## config.mk

```make
export PLATFORM = asap7
export DESIGN_NAME = mul_client
export DESIGN_NICKNAME = d
export VERILOG_FILES = /design/src/rtl/mul_client.sv
export SDC_FILE = /design/constraint.sdc
export NUM_CORES = 1
export LEC_CHECK = 0
export BUFFER_PORTS_ARGS = -buffer_cell BUFx4_ASAP7_75t_R
export CAP_MARGIN = 20
export CORE_UTILIZATION = 41
export CORNER = TC
export CTS_CLUSTER_DIAMETER = 5
export DETAILED_ROUTE_END_ITERATION = 16
export HOLD_SLACK_MARGIN = 2.0
export PLACE_DENSITY = 0.61
export RECOVER_POWER = 100
export SETUP_SLACK_MARGIN = 40.0
export SLEW_MARGIN = 20
export SYNTH_ARGS = -nofsm -noshare
export SYNTH_HDL_FRONTEND = slang
export SYNTH_SLANG_ARGS = --single-unit
```

## constraint.sdc

```tcl
# times in ps, capacitances in fF
create_clock -name clk -period 300 [get_ports clk]
set_input_delay 30 -clock clk [delete_from_list [all_inputs] [get_ports clk]]
set_output_delay 30 -clock clk [all_outputs]
set_load 2 [all_outputs]
```

## src/rtl/mul_client.sv

```systemverilog
// mul_client: request-side initiator for the buffered multiplier.
// Queues operand pairs in a small FIFO and issues them one at a time on the
// multiplier's valid-only input port. It then waits for the result, or times
// out, and hands the result back with its latency on a valid/ready port.
// Optional feature: define MUL_CLIENT_CONST_TIME_EN for constant-time
// responses. The response then always appears MAX_LAT+1 cycles after issue
// and rsp_lat always reports MAX_LAT.
module mul_client #(
    parameter int WIDTH   = 4,
    parameter int DEPTH   = 4,
    parameter int MAX_LAT = 8
) (
    input  logic                 clk,
    input  logic                 rst,
    input  logic                 req_valid,
    output logic                 req_ready,
    input  logic [WIDTH-1:0]     req_a,
    input  logic [WIDTH-1:0]     req_b,
    output logic                 mul_in_valid,
    output logic [WIDTH-1:0]     mul_in_a,
    output logic [WIDTH-1:0]     mul_in_b,
    input  logic                 mul_out_valid,
    input  logic [2*WIDTH-1:0]   mul_out_result,
    output logic                 rsp_valid,
    input  logic                 rsp_ready,
    output logic [2*WIDTH-1:0]   rsp_result,
    output logic [3:0]           rsp_lat,
    output logic                 rsp_timeout,
    output logic                 busy
);

    localparam int AW = (DEPTH > 1) ? $clog2(DEPTH) : 1;
    localparam logic [AW:0]   DEPTH_C   = (AW+1)'(DEPTH);
    localparam logic [AW:0]   CNT_ZERO  = (AW+1)'(1'b0);
    localparam logic [AW:0]   CNT_ONE   = (AW+1)'(1'b1);
    localparam logic [AW-1:0] PTR_ZERO  = AW'(1'b0);
    localparam logic [AW-1:0] PTR_ONE   = AW'(1'b1);
    localparam logic [4:0]    MAX_LAT_C = 5'(MAX_LAT);

    typedef enum logic [1:0] {
        ST_IDLE  = 2'd0,
        ST_ISSUE = 2'd1,
        ST_WAIT  = 2'd2,
        ST_HOLD  = 2'd3
    } state_t;

    state_t               state_r, state_n;
    logic [WIDTH-1:0]     mem_a_r [DEPTH];
    logic [WIDTH-1:0]     mem_b_r [DEPTH];
    logic [AW-1:0]        wr_ptr_r, rd_ptr_r;
    logic [AW:0]          count_r;
    logic                 full_s, push_s, pop_s;
    logic [3:0]           cnt_r, cnt_sat_s, lat_val_s;
    logic [4:0]           cnt_inc_s;
    logic                 in_wait_s, last_s, cap_s, tmo_s, captured_r;
    logic                 mul_in_valid_r, rsp_valid_r, rsp_timeout_r;
    logic [WIDTH-1:0]     mul_in_a_r, mul_in_b_r;
    logic [2*WIDTH-1:0]   rsp_result_r;
    logic [3:0]           rsp_lat_r;

    // A full FIFO refuses a push even when the FSM pops in the same cycle.
    assign full_s = (count_r == DEPTH_C);
    assign push_s = req_valid && !full_s;
    assign pop_s  = (state_r == ST_ISSUE);

    // Latency counter arithmetic and the WAIT-state capture/timeout decisions
    always_comb begin
        cnt_inc_s = {1'b0, cnt_r} + 5'd1;
        in_wait_s = (state_r == ST_WAIT);
        last_s    = (cnt_inc_s == MAX_LAT_C);
        // A capture on the last cycle wins over the timeout.
        cap_s     = in_wait_s && mul_out_valid && !captured_r && (cnt_inc_s <= MAX_LAT_C);
        tmo_s     = in_wait_s && last_s && !mul_out_valid && !captured_r;
        if (cnt_inc_s >= MAX_LAT_C) begin
            cnt_sat_s = MAX_LAT_C[3:0];
        end else begin
            cnt_sat_s = cnt_inc_s[3:0];
        end
`ifdef MUL_CLIENT_CONST_TIME_EN
        lat_val_s = MAX_LAT_C[3:0];
`else
        lat_val_s = cnt_inc_s[3:0];
`endif
    end

    // FIFO storage; stale entries are harmless because the pointers define validity
    always_ff @(posedge clk) begin
        if (push_s) begin
            mem_a_r[wr_ptr_r] <= req_a;
            mem_b_r[wr_ptr_r] <= req_b;
        end
    end

    // FIFO pointers and occupancy; pointers wrap naturally at the power-of-two depth
    always_ff @(posedge clk or negedge rst) begin
        if (!rst) begin
            wr_ptr_r <= PTR_ZERO;
            rd_ptr_r <= PTR_ZERO;
            count_r  <= CNT_ZERO;
        end else begin
            if (push_s) begin
                wr_ptr_r <= wr_ptr_r + PTR_ONE;
            end
            if (pop_s) begin
                rd_ptr_r <= rd_ptr_r + PTR_ONE;
            end
            case ({push_s, pop_s})
                2'b10:   count_r <= count_r + CNT_ONE;
                2'b01:   count_r <= count_r - CNT_ONE;
                default: count_r <= count_r;
            endcase
        end
    end

    // FSM state register
    always_ff @(posedge clk or negedge rst) begin
        if (!rst) begin
            state_r <= ST_IDLE;
        end else begin
            state_r <= state_n;
        end
    end

    // FSM next-state logic: one outstanding operation at a time
    always_comb begin
        state_n = state_r;
        case (state_r)
            ST_IDLE: begin
                if (count_r != CNT_ZERO) begin
                    state_n = ST_ISSUE;
                end else begin
                    state_n = ST_IDLE;
                end
            end
            ST_ISSUE: state_n = ST_WAIT;
            ST_WAIT: begin
`ifdef MUL_CLIENT_CONST_TIME_EN
                // The response time does not depend on when the result arrived.
                if (last_s) begin
`else
                if (cap_s || tmo_s) begin
`endif
                    state_n = ST_HOLD;
                end else begin
                    state_n = ST_WAIT;
                end
            end
            ST_HOLD: begin
                if (rsp_ready) begin
                    state_n = ST_IDLE;
                end else begin
                    state_n = ST_HOLD;
                end
            end
            default: state_n = ST_IDLE;
        endcase
    end

    // Issue, latency measurement and response registers
    always_ff @(posedge clk or negedge rst) begin
        if (!rst) begin
            mul_in_valid_r <= 1'b0;
            mul_in_a_r     <= {WIDTH{1'b0}};
            mul_in_b_r     <= {WIDTH{1'b0}};
            cnt_r          <= 4'd0;
            captured_r     <= 1'b0;
            rsp_valid_r    <= 1'b0;
            rsp_result_r   <= {(2*WIDTH){1'b0}};
            rsp_lat_r      <= 4'd0;
            rsp_timeout_r  <= 1'b0;
        end else begin
            mul_in_valid_r <= (state_r == ST_ISSUE);
            if (state_r == ST_ISSUE) begin
                mul_in_a_r <= mem_a_r[rd_ptr_r];
                mul_in_b_r <= mem_b_r[rd_ptr_r];
                cnt_r      <= 4'd0;
                captured_r <= 1'b0;
            end else if (in_wait_s) begin
                cnt_r <= cnt_sat_s;
            end
            if (cap_s) begin
                rsp_result_r  <= mul_out_result;
                rsp_lat_r     <= lat_val_s;
                rsp_timeout_r <= 1'b0;
                captured_r    <= 1'b1;
            end else if (tmo_s) begin
                rsp_result_r  <= {(2*WIDTH){1'b0}};
                rsp_lat_r     <= MAX_LAT_C[3:0];
                rsp_timeout_r <= 1'b1;
            end
            if (in_wait_s && (state_n == ST_HOLD)) begin
                rsp_valid_r <= 1'b1;
            end else if ((state_r == ST_HOLD) && rsp_ready) begin
                rsp_valid_r <= 1'b0;
            end
        end
    end

    assign req_ready    = !full_s;
    assign busy         = (state_r != ST_IDLE) || (count_r != CNT_ZERO);
    assign mul_in_valid = mul_in_valid_r;
    assign mul_in_a     = mul_in_a_r;
    assign mul_in_b     = mul_in_b_r;
    assign rsp_valid    = rsp_valid_r;
    assign rsp_result   = rsp_result_r;
    assign rsp_lat      = rsp_lat_r;
    assign rsp_timeout  = rsp_timeout_r;

endmodule
```

## asap7_excerpts/config.mk

```make
# Some lines of asap7/config.mk
# A value set with ?= is a default, which the design's own settings replace.
export DONT_USE_CELLS          = *x1p*_ASAP7* *xp*_ASAP7*
export DONT_USE_CELLS          += SDF* ICG*
export MIN_ROUTING_LAYER       ?= M2
export MIN_CLK_ROUTING_LAYER   ?= M4
export MAX_ROUTING_LAYER       ?= M7
```

## asap7_excerpts/tech.lef

```lef
# Some lines of asap7/lef/asap7_tech_1x_201209.lef
LAYER M2
  TYPE ROUTING ;
  DIRECTION HORIZONTAL ;
  WIDTH 0.018 ;
  PITCH 0.045 0.036 ;
END M2
LAYER M3
  TYPE ROUTING ;
  DIRECTION VERTICAL ;
  PITCH 0.036 ;
  WIDTH 0.018 ;
END M3
LAYER M4
  TYPE ROUTING ;
  DIRECTION HORIZONTAL ;
  PITCH 0.048 ;
  WIDTH 0.024 ;
END M4
LAYER M5
  TYPE ROUTING ;
  DIRECTION VERTICAL ;
  PITCH 0.048 ;
  WIDTH 0.024 ;
END M5
LAYER M6
  TYPE ROUTING ;
  DIRECTION HORIZONTAL ;
  PITCH 0.064 ;
  WIDTH 0.032 ;
END M6
LAYER M7
  TYPE ROUTING ;
  DIRECTION VERTICAL ;
  PITCH 0.064 ;
  WIDTH 0.032 ;
  TYPE ROUTING ;
  DIRECTION VERTICAL ;
END M7
# Some lines of asap7/lef/asap7sc7p5t_28_R_1x_220121a.lef
SITE asap7sc7p5t
  CLASS CORE ;
  SIZE 0.054 BY 0.270 ;
END asap7sc7p5t
```

## asap7_excerpts/setRC.tcl

```tcl
# Some lines of asap7/setRC.tcl
# kohm/um and fF/um, for estimates until the routed wires are extracted.
set_layer_rc -layer M2 -resistance 4.62311E-02 -capacitance 1.84542E-01
set_layer_rc -layer M3 -resistance 3.63251E-02 -capacitance 1.53955E-01
set_layer_rc -layer M4 -resistance 2.03083E-02 -capacitance 1.89434E-01
set_layer_rc -layer M5 -resistance 1.93005E-02 -capacitance 1.71593E-01
set_layer_rc -layer M6 -resistance 1.18619E-02 -capacitance 1.76146E-01
set_layer_rc -layer M7 -resistance 1.25311E-02 -capacitance 1.47030E-01
set_wire_rc -signal -resistance 3.23151E-02 -capacitance 1.73323E-01
set_wire_rc -clock -resistance 5.13971E-02 -capacitance 1.44549E-01
```

## asap7_excerpts/cells.lib

```liberty
/* Excerpt of the cell library that the flow read, with its values unchanged. It holds, for a
   selection of cell families, the type with the most instances after synthesis of the first run. It
   also covers part of the worst setup path after synthesis of the first run. Some of that path's
   arcs have their delay table, in full. All files have the units and conditions of the first.
   Everything else is left out. */
/* asap7/lib/NLDM/asap7sc7p5t_AO_RVT_TT_nldm_211120.lib.gz */
library (asap7sc7p5t_AO_RVT_TT_nldm_211120) {
  delay_model : table_lookup;
  capacitive_load_unit (1,ff);
  leakage_power_unit : "1pW";
  time_unit : "1ps";
  voltage_unit : "1V";
  nom_temperature : 25;
  nom_voltage : 0.7;
  operating_conditions (PVT_0P7V_25C) {
    process : 1;
    temperature : 25;
    voltage : 0.7;
  }
  cell (AO21x1_ASAP7_75t_R) {
    area : 0.08748;
    leakage_power () {
      value : 121.333;
    }
    pin (Y) {
      direction : output;
      function : "(A1 * A2) + (B)";
    }
    pin (A1) {
      direction : input;
      capacitance : 0.556025;
      rise_capacitance : 0.556025;
      fall_capacitance : 0.547479;
    }
    pin (A2) {
      direction : input;
      capacitance : 0.57002;
      rise_capacitance : 0.57002;
      fall_capacitance : 0.56961;
    }
    pin (B) {
      direction : input;
      capacitance : 0.570737;
      rise_capacitance : 0.56451;
      fall_capacitance : 0.570737;
    }
  }
}
/* asap7/lib/NLDM/asap7sc7p5t_INVBUF_RVT_TT_nldm_220122.lib.gz */
library (asap7sc7p5t_INVBUF_RVT_TT_nldm_211120) {
  cell (INVx1_ASAP7_75t_R) {
    area : 0.04374;
    leakage_power () {
      value : 51.1588;
    }
    pin (Y) {
      direction : output;
      function : "!A";
    }
    pin (A) {
      direction : input;
      capacitance : 0.619928;
      rise_capacitance : 0.619928;
      fall_capacitance : 0.619647;
    }
  }
}
/* asap7/lib/NLDM/asap7sc7p5t_SEQ_RVT_TT_nldm_220123.lib */
library (asap7sc7p5t_SEQ_RVT_TT_nldm_220123) {
  cell (DFFASRHQNx1_ASAP7_75t_R) {
    area : 0.37908;
    leakage_power () {
      value : 288.555;
    }
    pin (QN) {
      direction : output;
      function : "IQN";
    }
    pin (CLK) {
      direction : input;
      capacitance : 0.462899;
      rise_capacitance : 0.462899;
      fall_capacitance : 0.461096;
    }
    pin (D) {
      direction : input;
      capacitance : 0.561679;
      rise_capacitance : 0.561679;
      fall_capacitance : 0.558755;
    }
    pin (RESETN) {
      direction : input;
      capacitance : 0.73979;
      rise_capacitance : 0.73979;
      fall_capacitance : 0.737324;
    }
    pin (SETN) {
      direction : input;
      capacitance : 1.07945;
      rise_capacitance : 1.07724;
      fall_capacitance : 1.07945;
    }
    ff (IQN,IQNN) {
      clear : "!SETN";
      clocked_on : "CLK";
      next_state : "!D";
      preset : "!RESETN";
    }
  }
}
/* asap7/lib/NLDM/asap7sc7p5t_SIMPLE_RVT_TT_nldm_211120.lib.gz */
library (asap7sc7p5t_SIMPLE_RVT_TT_nldm_211120) {
  lu_table_template (delay_template_7x7_x1) {
    variable_1 : input_net_transition;
    variable_2 : total_output_net_capacitance;
  }
  cell (AND2x2_ASAP7_75t_R) {
    area : 0.08748;
    pin (Y) {
      direction : output;
      function : "(A * B)";
      timing () {
        related_pin : "A";
        timing_sense : positive_unate;
        timing_type : combinational;
        cell_fall (delay_template_7x7_x1) {
          index_1 ("5, 10, 20, 40, 80, 160, 320");
          index_2 ("1.44, 2.88, 5.76, 11.52, 23.04, 46.08, 92.16");
          values ( \
            "19.9919, 23.1239, 28.4419, 38.1415, 57.0317, 94.551, 169.473", \
            "21.725, 24.9537, 30.1952, 40.002, 58.8645, 96.4032, 171.287", \
            "25.4196, 28.5315, 33.8085, 43.554, 62.4467, 99.9708, 174.893", \
            "32.0602, 35.2617, 40.5906, 50.3558, 69.2527, 106.786, 181.715", \
            "42.0096, 45.4473, 51.0381, 60.9304, 79.8153, 117.313, 192.227", \
            "56.0245, 59.8294, 65.762, 75.786, 94.7709, 132.358, 207.182", \
            "75.3548, 79.7091, 86.2756, 96.7841, 115.751, 153.2, 228.1" \
          );
        }
      }
    }
    pin (A) {
      direction : input;
      capacitance : 0.483326;
      rise_capacitance : 0.483326;
      fall_capacitance : 0.470103;
    }
    pin (B) {
      direction : input;
      capacitance : 0.526322;
      rise_capacitance : 0.526025;
      fall_capacitance : 0.526322;
    }
  }
  cell (NAND2x1_ASAP7_75t_R) {
    area : 0.08748;
    pin (Y) {
      direction : output;
      function : "(!A) + (!B)";
      timing () {
        related_pin : "B";
        timing_sense : negative_unate;
        timing_type : combinational;
        cell_rise (delay_template_7x7_x1) {
          index_1 ("5, 10, 20, 40, 80, 160, 320");
          index_2 ("0.72, 1.44, 2.88, 5.76, 11.52, 23.04, 46.08");
          values ( \
            "8.419, 11.4826, 17.3441, 28.825, 51.5979, 97.0323, 187.847", \
            "10.162, 13.1686, 19.0423, 30.5922, 53.3917, 98.8044, 189.635", \
            "13.3084, 16.7799, 22.6515, 34.1504, 57.0868, 102.469, 193.251", \
            "17.7759, 22.5123, 29.8862, 41.8162, 64.6018, 110.272, 200.694", \
            "24.1527, 30.6965, 40.686, 55.8825, 79.3889, 124.63, 215.237", \
            "33.4962, 42.2914, 56.0224, 77.1194, 108.249, 155.287, 246.146", \
            "47.5216, 58.9688, 78.0247, 106.629, 149.89, 212.137, 307.112" \
          );
        }
      }
    }
    pin (A) {
      direction : input;
      capacitance : 0.990183;
      rise_capacitance : 0.990183;
      fall_capacitance : 0.953971;
    }
    pin (B) {
      direction : input;
      capacitance : 0.990331;
      rise_capacitance : 0.988843;
      fall_capacitance : 0.990331;
    }
  }
}
```

# Word-level counts from Yosys, hierarchy flattened
# Memory sizes are Yosys's and may differ from the RTL's. A register that Yosys moved wholly into a read port is not among the register bits.
# Cells that the tools add are included.
# Widths: inputs -> output; s select.
[word_totals]
reg_bits = 29
ram_bits = 32
out_inout_bits = 25
mem_count = 2
[classes]
add_sub_neg = 5
muxes = 20
reduce_logical = 24
eq_ne = 8
n_lt_le_gt_ge = 2
[memory_table]
columns = ["memory", "depth", "width", "read_ports", "rd_ports_with_merged_regs", "wr", "line", "text"]
rows = [
  ["mem_a_r", 4, 4, 1, 1, 1, "48", "logic [WIDTH-1:0] mem_a_r [DEPTH];"],
  ["mem_b_r", 4, 4, 1, 1, 1, "49", "logic [WIDTH-1:0] mem_b_r [DEPTH];"],
]
[ops]
columns = ["operator", "count"]
rows = [
  ["$mux 4", 5],
  ["$mux 8", 2],
  ["$reduce_bool 2->1", 6],
  ["$mux 1", 10],
  ["$logic_and 1x1->1", 9],
  ["$eq 2x2->1 const B", 4],
  ["$pmux 2 s4", 1],
  ["$pmux 3 s2", 1],
  ["$add 4x1->5 const B", 1],
  ["$eq 5x4->1 const B", 1],
  ["$ge 5x4->1 const B", 1],
  ["$le 5x4->1 const B", 1],
  ["$logic_not 1->1", 5],
  ["$add 2x1->2 const B", 2],
  ["$eq 2x1->1 const B", 2],
  ["$add 3x1->3 const B", 1],
  ["$eq 3x3->1 const B", 1],
  ["$reduce_bool 3->1", 1],
  ["$sub 3x1->3 const B", 1],
  ["$logic_not 2->1", 1],
  ["$logic_or 1x1->1", 2],
  ["$mux 2", 1],
]

# Depth between registers and ports, before layout
# Gate-level depths: netlist of the first run.
[logic_depth]
word_depth = 11
depth_mapped = 7
depth_no_buf = 5

# Worst setup path before layout of the first run
# Ideal clock, no wire load.
[synth_path]
path_kind = "flip-flop to flip-flop"
startpoint = "register wr_ptr_r[1]"
endpoint = "memory mem_b_r[0][0]"
arrival_ps = 214.8
stages_incl_launch_ff = 7
path_buffers = 2
slack_ps = 67.7
required_time_ps = 282.6
setup_time_ps = 17.4
cell_sequence = "DFFASRHQNx1 -> AND2x2 -> OA211x2 -> BUFx6f -> BUFx12f -> NAND2x1 -> OA21x2"
[synth_lines]
columns = ["element", "line", "text"]
rows = [
  ["from (decl)", "50", "logic [AW-1:0] wr_ptr_r, rd_ptr_r;"],
  ["from (signal assigned)", "102", "wr_ptr_r <= wr_ptr_r + PTR_ONE;"],
  ["to (decl)", "49", ""],
]
# Straight into the memory's write port.

# Final worst setup path of the first run
[layout_path]
startpoint = "register state_r[1]"
endpoint = "register count_r[0]"
[layout_via]
elab_chain_cells = 3
elab_cells_between_ends = 5
classes_between = "eq/ne: 3; mux: 1; reduce/logical: 1"
[layout_rtl]
columns = ["element", "line", "text"]
rows = [
  ["from (decl)", "47", "state_t state_r, state_n;"],
  ["from (signal assigned)", "120", "state_r <= state_n;"],
  ["$eq 2x1->1 (*)", "64", "assign pop_s = (state_r == ST_ISSUE);"],
  ["net pop_s", "52", "logic full_s, push_s, pop_s;"],
  ["$eq 2x1->1 / $eq 2x2->1 (equally long branches)", "107", "case ({push_s, pop_s})"],
  ["$pmux 3 s2 / $reduce_bool 2->1 (equally long branches)", "n/a", ""],
  ["to (signal assigned)", "108", "2'b10: count_r <= count_r + CNT_ONE;"],
  ["to (signal assigned)", "109", "2'b01: count_r <= count_r - CNT_ONE;"],
  ["to (signal assigned)", "110", "default: count_r <= count_r;"],
  ["to (decl)", "51", "logic [AW:0] count_r;"],
]
# The timed path passes the listed nets; every way through them passes the cells marked *.
# A chain may end at the register's enable or synchronous reset.

# Use of the excerpt's cells after synthesis of the first run
[synth_cells_by_type]
columns = ["lib_cell", "count", "area_um2"]
rows = [
  ["INVx1", 57, 2.493],
  ["DFFASRHQNx1", 37, 14.026],
  ["AO21x1", 32, 2.799],
  ["NAND2x1", 22, 1.925],
  ["AND2x2", 3, 0.262],
  ["types not in the excerpt (29)", 182, 26.040],
  ["total", 333, 47.545],
]

# Cell delays on the worst setup path before layout of the first run
# Ideal clock, no wire load.
[synth_launch]
path_kind = "flip-flop to flip-flop"
launch_clock_arrival_ps = 0.0
[synth_path_arcs]
columns = ["lib_cell", "arc", "edge_in_out", "input_transition_ps", "fanout", "output_load_fF", "arc_delay_ps", "t_out_ps"]
rows = [
  ["DFFASRHQNx1", "CLK -> QN", "rise -> fall", 0.0, 5, 4.47, 72.9, 72.9],
  ["AND2x2", "A -> Y", "fall -> fall", 48.3, 1, 0.39, 31.7, 104.7],
  ["OA211x2", "B -> Y", "fall -> fall", 8.0, 1, 1.20, 35.5, 140.1],
  ["BUFx6f", "A -> Y", "fall -> fall", 14.8, 7, 8.43, 23.4, 163.5],
  ["BUFx12f", "A -> Y", "fall -> fall", 14.3, 10, 7.61, 20.4, 183.9],
  ["NAND2x1", "B -> Y", "fall -> rise", 9.8, 1, 0.57, 9.5, 193.4],
  ["OA21x2", "B -> Y", "rise -> rise", 13.4, 1, 0.56, 21.5, 214.8],
]
[synth_path_end]
arrival_ps = 214.8
required_time_ps = 282.6
slack_ps = 67.7

==> results of run 1 <==
state kept, by name (all words and copies together), names as in the netlist, 3 cells and up:
name        cells
mul_in_b        4
cnt_r           4
mul_in_a        4
mem_b_r        16
rsp_result      8
mem_a_r        16
count_r         3
rsp_lat         4
cell type report:
cell class              count  area share (%)
flip-flops and latches     69            40.3
multi-input cells         184            32.8
repair buffers             83            13.1
inverters                  59            4.48
well taps                  78            3.92
tie cells                  37            2.79
clock buffers              14            2.34
clock inverters             2           0.251
synth_stat cells, types with 4 or more instances:
cell type,count
INVx1,57
DFFASRHQNx1,37
AO21x1,32
DFFHQNx1,32
NAND2x1,22
AND3x1,21
OA211x2,16
NOR2x1,14
OA21x2,13
AO32x1,12
OAI21x1,8
BUFx2,7
BUFx6f,7
OR3x1,7
XNOR2x2,6
AO221x1,5
AOI21x1,5
NOR2x2,4
layer usage:
layer | vias up | part of all wire (%) | wire (um) | GRT usage (%)
M6 | 0 | 0 | 0 | 0
M3 | 122 | 48 | 410 | 12.6
M1 | 1287 | - | - | -
M7 | - | 0 | 0 | 0
M5 | 0 | 3.2 | 27 | 2.41
M4 | 33 | 6.1 | 52 | 1.99
M2 | 1747 | 43 | 367 | 15.4
worst paths after layout:
kind	slack [ps]	cells past startpoint	to
min reg2reg	56	1	mem_b_r[2][0]$_DFFE_PP_
max	37	6	count_r[0]$_DFFE_PN0P_
min in group asynchronous	22	3	wr_ptr_r[1]$_DFFE_PN0P_
max in group asynchronous	225	3	count_r[1]$_DFFE_PN0P_
min	6	3	count_r[0]$_DFFE_PN0P_
max reg2reg	37	6	count_r[0]$_DFFE_PN0P_
where the power goes:
group	internal, mW	switching [mW]	total (mW)	leakage [nW]
logic	0.361	0.327	0.689	26.7
clock network	0.0781	0.0932	0.171	1.69
registers	0.487	0.0855	0.573	13.7
total	0.927	0.506	1.43	42.1
logic make-up (layout without fill, tap and decap cells):
group	count (synthesis)	in the layout	share of synthesized area, %
buffers and inverters	79	158	10.6
and+or+nand+nor	81	81	16.0
xor gates and xnor gates	8	8	2.73
other	1	37	0.0920
AOI/OAI and AO/OA	95	95	21.4
DFF	69	69	49.1
worst min-delay path: cells and delay by family:
kind | cells | cell delay [ps]
AOI/OAI and AO/OA | 1 | 16
buffers and inverters | 1 | 26
xor gates and xnor gates | 1 | 10
timing repair:
| item | 4_1_cts | 5_1_grt |
|---|---|---|
| endpoints found under the setup margin | 2 | 14 |
| pin swaps | 1 | 3 |
| hold endpoints to repair | 62 | 0 |
| hold buffers | 20 | 0 |
| setup buffers | 7 | 5 |
| resized for setup | 5 | 0 |
| cloned | 0 | 0 |
==> results.py, run 1 <==
metrics = {
    "status": {
        "status": "complete, no violations",
    },
    "placement": {
        "dp_cells": 478,
        "dpl_cell_area_um2": 54.1,
        "hpwl_um": 597,
        "port_buffers": 45,
        "pre_cts_slack_ps": 46.8,
        "place.gp.congestion": 0.526,
    },
    "critical_path": {
        "arrival_ps": 306,
        "path_cells": "BUFx4 -> BUFx2 -> NAND2x1 -> INVx1 -> XNOR2x2 -> XNOR2x1",
        "cp-startpoint": "state_r[1]$_DFF_PN0_",
        "critPathMaxStageDelay_ps": 62,
        "cp_max_fo": 9,
        "crit_buf_inv": 3,
        "endpoint_kind": "flop",
        "r2r-start": "state_r[1]$_DFF_PN0_",
        "slowest_stage": "DFFASRHQNx1",
        "path_class": "reg2reg",
        "crit_family": "buffers and inverters",
        "cp-start-kind": "flop",
        "crit_required_ps": 343,
    },
    "timing": {
        "clock.fmax_mhz": 3800,
        "worstMarginPinSlew_ps": 183,
        "max_slew_margin_pct": 42.9,
        "hold_ws_ps": 6.06,
        "min_period_over_period_pct": 87.8,
        "period_needed_ps": 263,
        "rsz0062_at_grt": "yes",
        "post-route-worst-setup-slack_ps": 36.7,
        "setup_tns_ps": 0,
        "finClkSkew_ps": 4.07,
        "drv_slew": 0,
        "hold_viol": 0,
        "setup_viol": 0,
    },
    "clock_tree": {
        "cts.clk_slew.worst_paths_ps": 22,
        "cts_htree_levels": 3,
        "cts.sinks": 69,
        "root_buffer": "BUFx4",
        "numCtsBuffers": 9,
        "clk_latency_ps": 63,
        "cts_tree": "done",
        "ctsLongestPathBuffers": 2,
    },
    "layout": {
        "post-route-util_pct": 51.5,
        "area_growth_pct": 22.0,
        "multi_input_area_um2": 19.0,
        "fin_nets": 464,
        "final_common_cell": "INVx1",
        "seq_area_um2": 23.4,
        "drive_above_1_share_pct": 33.9,
        "fill_cells": 627,
        "diodes": 0,
        "fin_cells": 526,
        "stdcell_area_um2": 58.0,
        "final_cell_mix": "INVx1 (58), BUFx4 (55), DFFASRHQNx1 (37), TIEHIx1 (37)",
    },
    "drt": {
        "vias": 3189,
        "drt-pass1-iter-count": 3,
        "drc": 0,
        "avgViaCountPerCell": 6.06,
        "ant_nets": 0,
        "wl_per_cell_um": 1.63,
        "drtIter0Drc": 46,
        "wl_um": 857,
    },
    "yosys": {
        "synth_top_area_share_pct": 29.5,
        "ys_async_sr_fraction_pct": 53.6,
        "seq_area_frac_synth_pct": 49.1,
        "syn_area_um2": 47.5,
        "ys_types": 34,
        "synth_area_leaders": "DFFASRHQNx1 (30%), DFFHQNx1 (20%), AO21x1 (5.9%)",
        "avgSynthCellArea_um2": 0.143,
        "yosysWarnings": 1,
        "ys_ff_latch": 69,
        "synthCells": 333,
        "synth_area_leader_cell": "DFFASRHQNx1",
        "synth_flop_cell": "DFFASRHQNx1",
    },
    "worst_hold_path": {
        "hp-start": "req_valid",
        "hp-class": "in2reg",
    },
    "die": {
        "io-pin-count": 46,
        "coreArea_um2": 113,
        "rows": 39,
        "initial_utilization_pct": 42.2,
        "die_h_um": 12.8,
        "fp.dieW_um": 12.8,
        "die_area_um2": 163,
    },
    "pwr": {
        "ir_worst_vdd_uv": 8230,
        "powerDensity_mw_per_mm2": 24700,
        "power_mw": 1.43,
        "p_leak_nw": 42.1,
    },
    "global_routing": {
        "grt.overflow.total": 0,
        "grt_pass1_wl_mm": 1.38,
        "grt_max_degree": 38,
        "grt_pass1_vias": 2872,
        "track_usage_pct": 6.57,
    },
    "job": {
        "cap_violations": 0,
    },
}
No activity file was read; power rests on OpenSTA's default activity.
==> inputs of run 2 (changes only) <==
--- a/config.mk
+++ b/config.mk
@@ -5,6 +5,7 @@
 export SDC_FILE = /design/constraint.sdc
 export NUM_CORES = 1
 export LEC_CHECK = 0
+export ABC_AREA = 1
 export BUFFER_PORTS_ARGS = -buffer_cell BUFx4_ASAP7_75t_R
 export CAP_MARGIN = 20
 export CORE_UTILIZATION = 41
@@ -12,7 +13,7 @@
 export CTS_CLUSTER_DIAMETER = 5
 export DETAILED_ROUTE_END_ITERATION = 16
 export HOLD_SLACK_MARGIN = 2.0
-export PLACE_DENSITY = 0.61
+export PLACE_DENSITY = 0.62
 export RECOVER_POWER = 100
 export SETUP_SLACK_MARGIN = 40.0
 export SLEW_MARGIN = 20
==> run 2 against run 1 <==
Critical path type unchanged; routed wire length is 2.1% higher; synthesized cell count shrank 1.5%; cell area rose by 1.2%; flip-flop and latch count did not move; clock skew hardly changed.
==> results.py, run 2 <==
metrics = {
    "timing": {
        "hold_viol": 0,
        "min_period_over_period_pct": 89.1,
        "rsz0062_at_grt": "yes",
        "period_needed_ps": 267,
        "finClkSkew_ps": 4.03,
        "drv_slew": 0,
        "setup_tns_ps": 0,
        "clock.fmax_mhz": 3740,
        "max_slew_margin_pct": 48.5,
        "worstMarginPinSlew_ps": 165,
        "setup_viol": 0,
        "post-route-worst-setup-slack_ps": 32.6,
    },
    "pwr": {
        "ir_worst_vdd_uv": 8070,
        "p_leak_nw": 41.5,
        "powerDensity_mw_per_mm2": 25900,
    },
    "yosys": {
        "syn_area_um2": 47.1,
        "synth_most_common_cell": "INVx1",
        "synth_area_leader_cell": "DFFASRHQNx1",
        "synth_flop_cell": "DFFASRHQNx1",
        "synth_top_area_share_pct": 29.8,
        "ys_async_sr_fraction_pct": 53.6,
        "ys_types": 26,
        "synthCells": 328,
        "avgSynthCellArea_um2": 0.143,
        "synthTopCellsByCount": "INVx1 (63), OAI21x1 (44), AO21x1 (42), DFFASRHQNx1 (37), DFFHQNx1 (32)",
        "yosysWarnings": 1,
        "seq_area_frac_synth_pct": 49.6,
        "synth_area_leaders": "DFFASRHQNx1 (30%), DFFHQNx1 (20%), OAI21x1 (11%)",
        "ys_ff_latch": 69,
    },
    "drt": {
        "wl_um": 875,
        "wl_per_cell_um": 1.67,
        "drc": 0,
        "vias": 3144,
        "drtIter0Drc": 27,
        "avgViaCountPerCell": 5.99,
        "drt-pass1-iter-count": 4,
        "ant_nets": 0,
    },
    "global_routing": {
        "grt.overflow.total": 0,
        "grt_pass1_vias": 3057,
        "grt_pass1_wl_mm": 1.48,
        "grt_max_degree": 38,
        "track_usage_pct": 7.16,
    },
    "status": {
        "status": "complete, no violations",
    },
    "critical_path": {
        "path_cells": "BUFx2 -> NAND2x1 -> BUFx2 -> AND2x2 -> AO221x1",
        "arrival_ps": 313,
        "crit_required_ps": 346,
        "crit_family": "simple AND/OR/NAND/NOR gates",
        "crit_path_frequent_cell": "BUFx2",
        "critPathMaxStageDelay_ps": 70,
        "cp-start-kind": "flop",
        "path_class": "reg2reg",
        "cp_max_fo": 11,
        "slowest_stage": "DFFASRHQNx1",
        "crit_buf_inv": 2,
        "endpoint_kind": "flop",
    },
    "job": {
        "cap_violations": 0,
    },
    "clock_tree": {
        "numCtsBuffers": 9,
        "cts.sinks": 69,
        "ctsLongestPathBuffers": 2,
        "cts_tree": "done",
        "root_buffer": "BUFx4",
        "cts_htree_levels": 3,
        "cts.clk_slew.worst_paths_ps": 22,
        "clk_latency_ps": 63,
    },
    "placement": {
        "place.gp.congestion": 0.493,
        "port_buffers": 45,
        "pre_cts_slack_ps": 33.2,
        "hpwl_um": 592,
    },
    "layout": {
        "final_common_cell": "INVx1",
        "multi_input_area_um2": 19.5,
        "seq_area_um2": 23.4,
        "area_growth_pct": 24.7,
        "fill_cells": 607,
        "post-route-util_pct": 52.4,
        "final_cell_mix": "INVx1 (63), BUFx4 (55), OAI21x1 (44)",
        "drive_above_1_share_pct": 28.2,
        "fin_nets": 463,
        "diodes": 0,
    },
    "die": {
        "fp.dieW_um": 12.7,
        "coreArea_um2": 112,
        "die_h_um": 12.7,
        "initial_utilization_pct": 42.0,
        "io-pin-count": 46,
        "die_area_um2": 162,
        "rows": 39,
    },
    "worst_hold_path": {
        "hp-class": "in2reg",
    },
}
[run 2: cell count changes in the layout (fill, tap and decap cells not counted), sizes merged, moves of 7 or more]
| cell | change |
|---|---|
| AO32 | -12 |
| AND2 | +12 |
| OAI21 | +36 |
| OA21 | -9 |
| AO21 | +7 |
| OA211 | -16 |
| OAI22 | +11 |
| AND3 | -19 |
[run 2: worst paths after layout]
kind | start | to | slack (ps) | cells past startpoint
max in group asynchronous | rst | mul_in_a[0]$_DFFE_PN0P_ | 232 | 3
max | state_r[1]$_DFF_PN0_ | mul_in_b[3]$_DFFE_PN0P_ | 33 | 5
min reg2reg | rsp_result[6]$_DFFE_PN0P_ | rsp_result[6]$_DFFE_PN0P_ | 55 | 1
max reg2reg | state_r[1]$_DFF_PN0_ | mul_in_b[3]$_DFFE_PN0P_ | 33 | 5
min | req_a[0] | mem_a_r[1][0]$_DFFE_PP_ | 6 | 3
min in group asynchronous | rst | rsp_result[4]$_DFFE_PN0P_ | 29 | 3
[run 2: final cells by class]
| cell class | instances | area share, % |
|---|---|---|
| Timing Repair Buffer | 79 | 12.5 |
| Sequential cell | 69 | 39.8 |
| Tie cell | 37 | 2.76 |
| Clock buffer | 13 | 2.73 |
| Inverter | 64 | 4.80 |
| Clock inverter | 3 | 0.373 |
| Multi-Input combinational cell | 182 | 33.2 |
| Tap cell | 78 | 3.88 |
[run 2: where the power goes]
part | total, mW | leakage [nW] | internal [mW] | switching, mW
combinational | 0.750 | 25.7 | 0.355 | 0.395
clock | 0.200 | 2.28 | 0.102 | 0.0979
sequential | 0.568 | 13.6 | 0.487 | 0.0815
[run 2: cell families (layout without fill, tap and decap cells)]
group,Yosys count,after routing,share of synthesized area [%]
AO/OA/AOI/OAI,121,121,28.6
buffers and inverters,76,159,8.27
flip-flops,69,69,49.6
AND/OR/NAND/NOR,53,53,10.7
XOR/XNOR,8,8,2.73
other,1,37,0.0929
[run 2: metrics by stage]
stage / hold slack (ps) / power [mW] / cells / cell area (um^2)
2_1_floorplan: 8.84 / 1.16 / 364 / 48.6
3_3_place_gp: 50.9 / 1.30 / 484 / 55.2
3_5_place_dp: 50.8 / 1.31 / 484 / 55.2
4_1_cts: 4.06 / 1.52 / 516 / 58.4
5_1_grt: 2.95 / 1.59 / 525 / 58.7
6_report: 6.02 / 1.52 / 525 / 58.7
[run 2: layer usage]
metal  vias to the layer above  routed length, um  GRT usage (%)  part of all wire [%]
M1                        1250                  -              -                     -
M2                        1718                350           16.7                    40
M3                         148                427           13.8                    49
M4                          28                 75           2.73                   8.6
M5                           0                 22           2.09                   2.5
M6                           0                  0              0                     0
M7                           -                  0              0                     0
[run 2: worst register-to-register path: stages (launching register included)]
cell         delay, ps
DFFASRHQNx1         70
BUFx2               30
NAND2x1             55
BUFx2               50
AND2x2              27
AO221x1             19
[run 2: repair_timing]
item,CTS,global route
endpoints found under the hold margin,46,0
pin swaps,0,3
resized for setup,3,1
hold buffers,12,0
setup buffers,4,9
setup endpoints to repair,17,31
==> inputs of run 3 (changes only) <==
--- a/config.mk
+++ b/config.mk
@@ -5,7 +5,6 @@
 export SDC_FILE = /design/constraint.sdc
 export NUM_CORES = 1
 export LEC_CHECK = 0
-export ABC_AREA = 1
 export BUFFER_PORTS_ARGS = -buffer_cell BUFx4_ASAP7_75t_R
 export CAP_MARGIN = 20
 export CORE_UTILIZATION = 41
@@ -13,7 +12,7 @@
 export CTS_CLUSTER_DIAMETER = 5
 export DETAILED_ROUTE_END_ITERATION = 16
 export HOLD_SLACK_MARGIN = 2.0
-export PLACE_DENSITY = 0.62
+export PLACE_DENSITY = 0.61
 export RECOVER_POWER = 100
 export SETUP_SLACK_MARGIN = 40.0
 export SLEW_MARGIN = 20
==> constraint.sdc (replaced) <==
# times in ps, capacitances in fF
create_clock -name clk -period 300 [get_ports clk]
set_input_delay 30 -clock clk [delete_from_list [all_inputs] [get_ports clk]]
set_output_delay 30 -clock clk [all_outputs]
set_load 1 [all_outputs]
==> run 3 against run 2 <==
Clock power is 15% higher; clock skew is 0.46 ps lower; worst setup slack better by 2.8 ps; maximum frequency is 1.1% higher; via count is 2.1% higher; global-route usage is 0.30 points lower; critical path depth is 1 higher; clock-buffer cell count is 1 lower; utilization hardly changed; cell area is 0.47% higher; hold slack hardly changed; largest power group unchanged.
==> results.py, run 3 (synthesized netlist as in run 1, its figures left out) <==
metrics = {
    "pwr": {
        "p_leak_nw": 43.6,
        "power_frac_seq_pct": 38.7,
        "clockPowerShare_pct": 15.6,
        "powerDensity_mw_per_mm2": 25200,
        "p_int_mw": 0.976,
        "p_sw_share_pct": 34.2,
        "ir_worst_vdd_uv": 7600,
        "power_frac_comb_pct": 45.8,
        "switchingPower_mw": 0.507,
    },
    "critical_path": {
        "critPathMaxStageDelay_ps": 63,
        "slowest_stage": "DFFASRHQNx1",
        "crit_required_ps": 345,
        "endpoint_kind": "flop",
        "cp_max_fo": 9,
        "cp-start-kind": "flop",
        "r2r_setup_slack_ps": 35,
        "path_cells": "BUFx4 -> BUFx2 -> NAND2x1 -> INVx1 -> XNOR2x2 -> XNOR2x1",
        "arrival_ps": 309,
        "path_class": "reg2reg",
    },
    "timing": {
        "clock.fmax_mhz": 3780,
        "finClkSkew_ps": 3.57,
        "setup_tns_ps": 0,
        "worstMarginPinSlew_ps": 174,
        "post-route-worst-setup-slack_ps": 35.5,
        "drv_slew": 0,
        "max_slew_margin_pct": 45.7,
        "min_period_over_period_pct": 88.2,
        "hold_viol": 0,
        "period_needed_ps": 265,
        "setup_viol": 0,
        "rsz0062_at_grt": "yes",
    },
    "placement": {
        "hpwl_um": 608,
        "pre_cts_slack_ps": 48.9,
        "place.gp.congestion": 0.511,
        "port_buffers": 45,
    },
    "layout": {
        "area_growth_pct": 24.0,
        "diodes": 0,
        "fin_nets": 468,
        "final_common_cell": "INVx1",
        "final_cell_mix": "INVx1 (58), BUFx4 (54), DFFASRHQNx1 (37), TIEHIx1 (37)",
        "drive_above_1_share_pct": 34.5,
    },
    "drt": {
        "vias": 3211,
        "wl_um": 870,
        "drt-pass1-iter-count": 4,
        "drc": 0,
        "drtIter0Drc": 54,
        "avgViaCountPerCell": 6.06,
        "ant_nets": 0,
        "wl_per_cell_um": 1.64,
    },
    "global_routing": {
        "grt_pass1_wl_mm": 1.45,
        "grt_pass1_vias": 2976,
        "grt.overflow.total": 0,
        "track_usage_pct": 6.86,
        "grt_max_degree": 38,
    },
    "worst_hold_path": {
        "hp-class": "in2reg",
    },
    "die": {
        "coreArea_um2": 113,
        "rows": 39,
        "die_area_um2": 163,
        "initial_utilization_pct": 42.2,
        "fp.dieW_um": 12.8,
        "die_h_um": 12.8,
        "io-pin-count": 46,
    },
    "status": {
        "status": "complete, no violations",
    },
    "clock_tree": {
        "ctsLongestPathBuffers": 2,
        "cts.clk_slew.worst_paths_ps": 25,
        "cts_tree": "done",
        "root_buffer": "BUFx4",
        "numCtsBuffers": 9,
        "cts_htree_levels": 3,
        "cts.sinks": 69,
        "clk_latency_ps": 63,
    },
    "job": {
        "cap_violations": 0,
    },
}
==> run 3: changes by cell type in the layout (fill, tap and decap cells not counted), moves of 6 or more <==
cell | previous run | this run
AOI22x1 | 6 | 0
OA211x2 | 0 | 16
AO32x1 | 0 | 12
BUFx2 | 18 | 30
NAND2x1 | 18 | 24
AND2x2 | 15 | 2
AOI21x1 | 11 | 5
OA21x2 | 4 | 13
OAI22x1 | 11 | 0
AO21x1 | 42 | 32
AND3x1 | 2 | 21
OAI21x1 | 44 | 8
==> run 3: timing repair <==
action	in CTS	in global routing
hold buffers	20	1
setup endpoints to repair	2	14
endpoints found under the hold margin	62	1
resized for setup	6	0
pin swaps	1	2
setup buffers	10	5
==> run 3: path summary, 6_finish.rpt <==
kind / from / endpoint / depth (start not counted)
worst min register to register: mem_b_r[2][0]$_DFFE_PP_ / mem_b_r[2][0]$_DFFE_PP_ / 1
worst min-delay path: mul_out_valid / rsp_result[1]$_DFFE_PN0P_ / 2
min in group asynchronous: rst / wr_ptr_r[1]$_DFFE_PN0P_ / 3
max in group asynchronous: rst / mul_in_a[1]$_DFFE_PN0P_ / 3
worst max register to register: state_r[1]$_DFF_PN0_ / count_r[0]$_DFFE_PN0P_ / 6
worst max-delay path: state_r[1]$_DFF_PN0_ / count_r[0]$_DFFE_PN0P_ / 6
==> run 3: cell type report <==
class | instances | area [um^2]
tap | 78 | 2.27
sequential | 69 | 23.4
multi-input combinational | 184 | 19.0
inverter | 59 | 2.60
fill | 609 | 53.6
tie | 37 | 1.62
clock inverter | 4 | 0.408
clock buffer | 12 | 1.76
timing repair buffer | 87 | 7.89
==> run 3: through the flow <==
stage | total power [mW] | hold WS, ps | area, um^2 | std cells | util, %
2_1_floorplan | 1.13 | 8.84 | 49.1 | 369 | -
3_3_place_gp | 1.22 | 49.1 | 54.1 | 478 | 48.0
3_5_place_dp | 1.23 | 49.9 | 54.1 | 478 | 48.0
4_1_cts | 1.49 | 2.54 | 58.8 | 524 | 52.2
5_1_grt | 1.54 | 2.87 | 58.9 | 530 | 52.4
6_report | 1.48 | 6.00 | 58.9 | 530 | 52.4
==> run 3: power by group through the flow <==
| stage | Combinational, mW | Clock [mW] | Sequential, mW |
|---|---|---|---|
| final | 0.679 | 0.231 | 0.574 |
| after global placement | 0.624 | 0 | 0.596 |
| after global routing | 0.718 | 0.242 | 0.583 |
| after detailed placement | 0.629 | 0 | 0.598 |
| after floorplan | 0.557 | 0 | 0.569 |
| after CTS | 0.681 | 0.234 | 0.574 |
==> run 3: layer usage <==
layer,vias up,GRT usage (%),part of all wire [%],wire [um]
M1,1296,-,-,-
M2,1738,15.9,42,364
M3,143,13.4,49,425
M4,34,2.11,6.2,54
M5,0,2.36,2.8,24
M6,0,0,0,0
M7,-,0,0,0
==> run 3: worst max-delay path: cells and delay by family, from the launching register on <==
family / cells / cell delay (ps)
XOR/XNOR: 2 / 61
buffers and inverters: 3 / 97
flip-flops: 1 / 63
AND/OR/NAND/NOR: 1 / 23
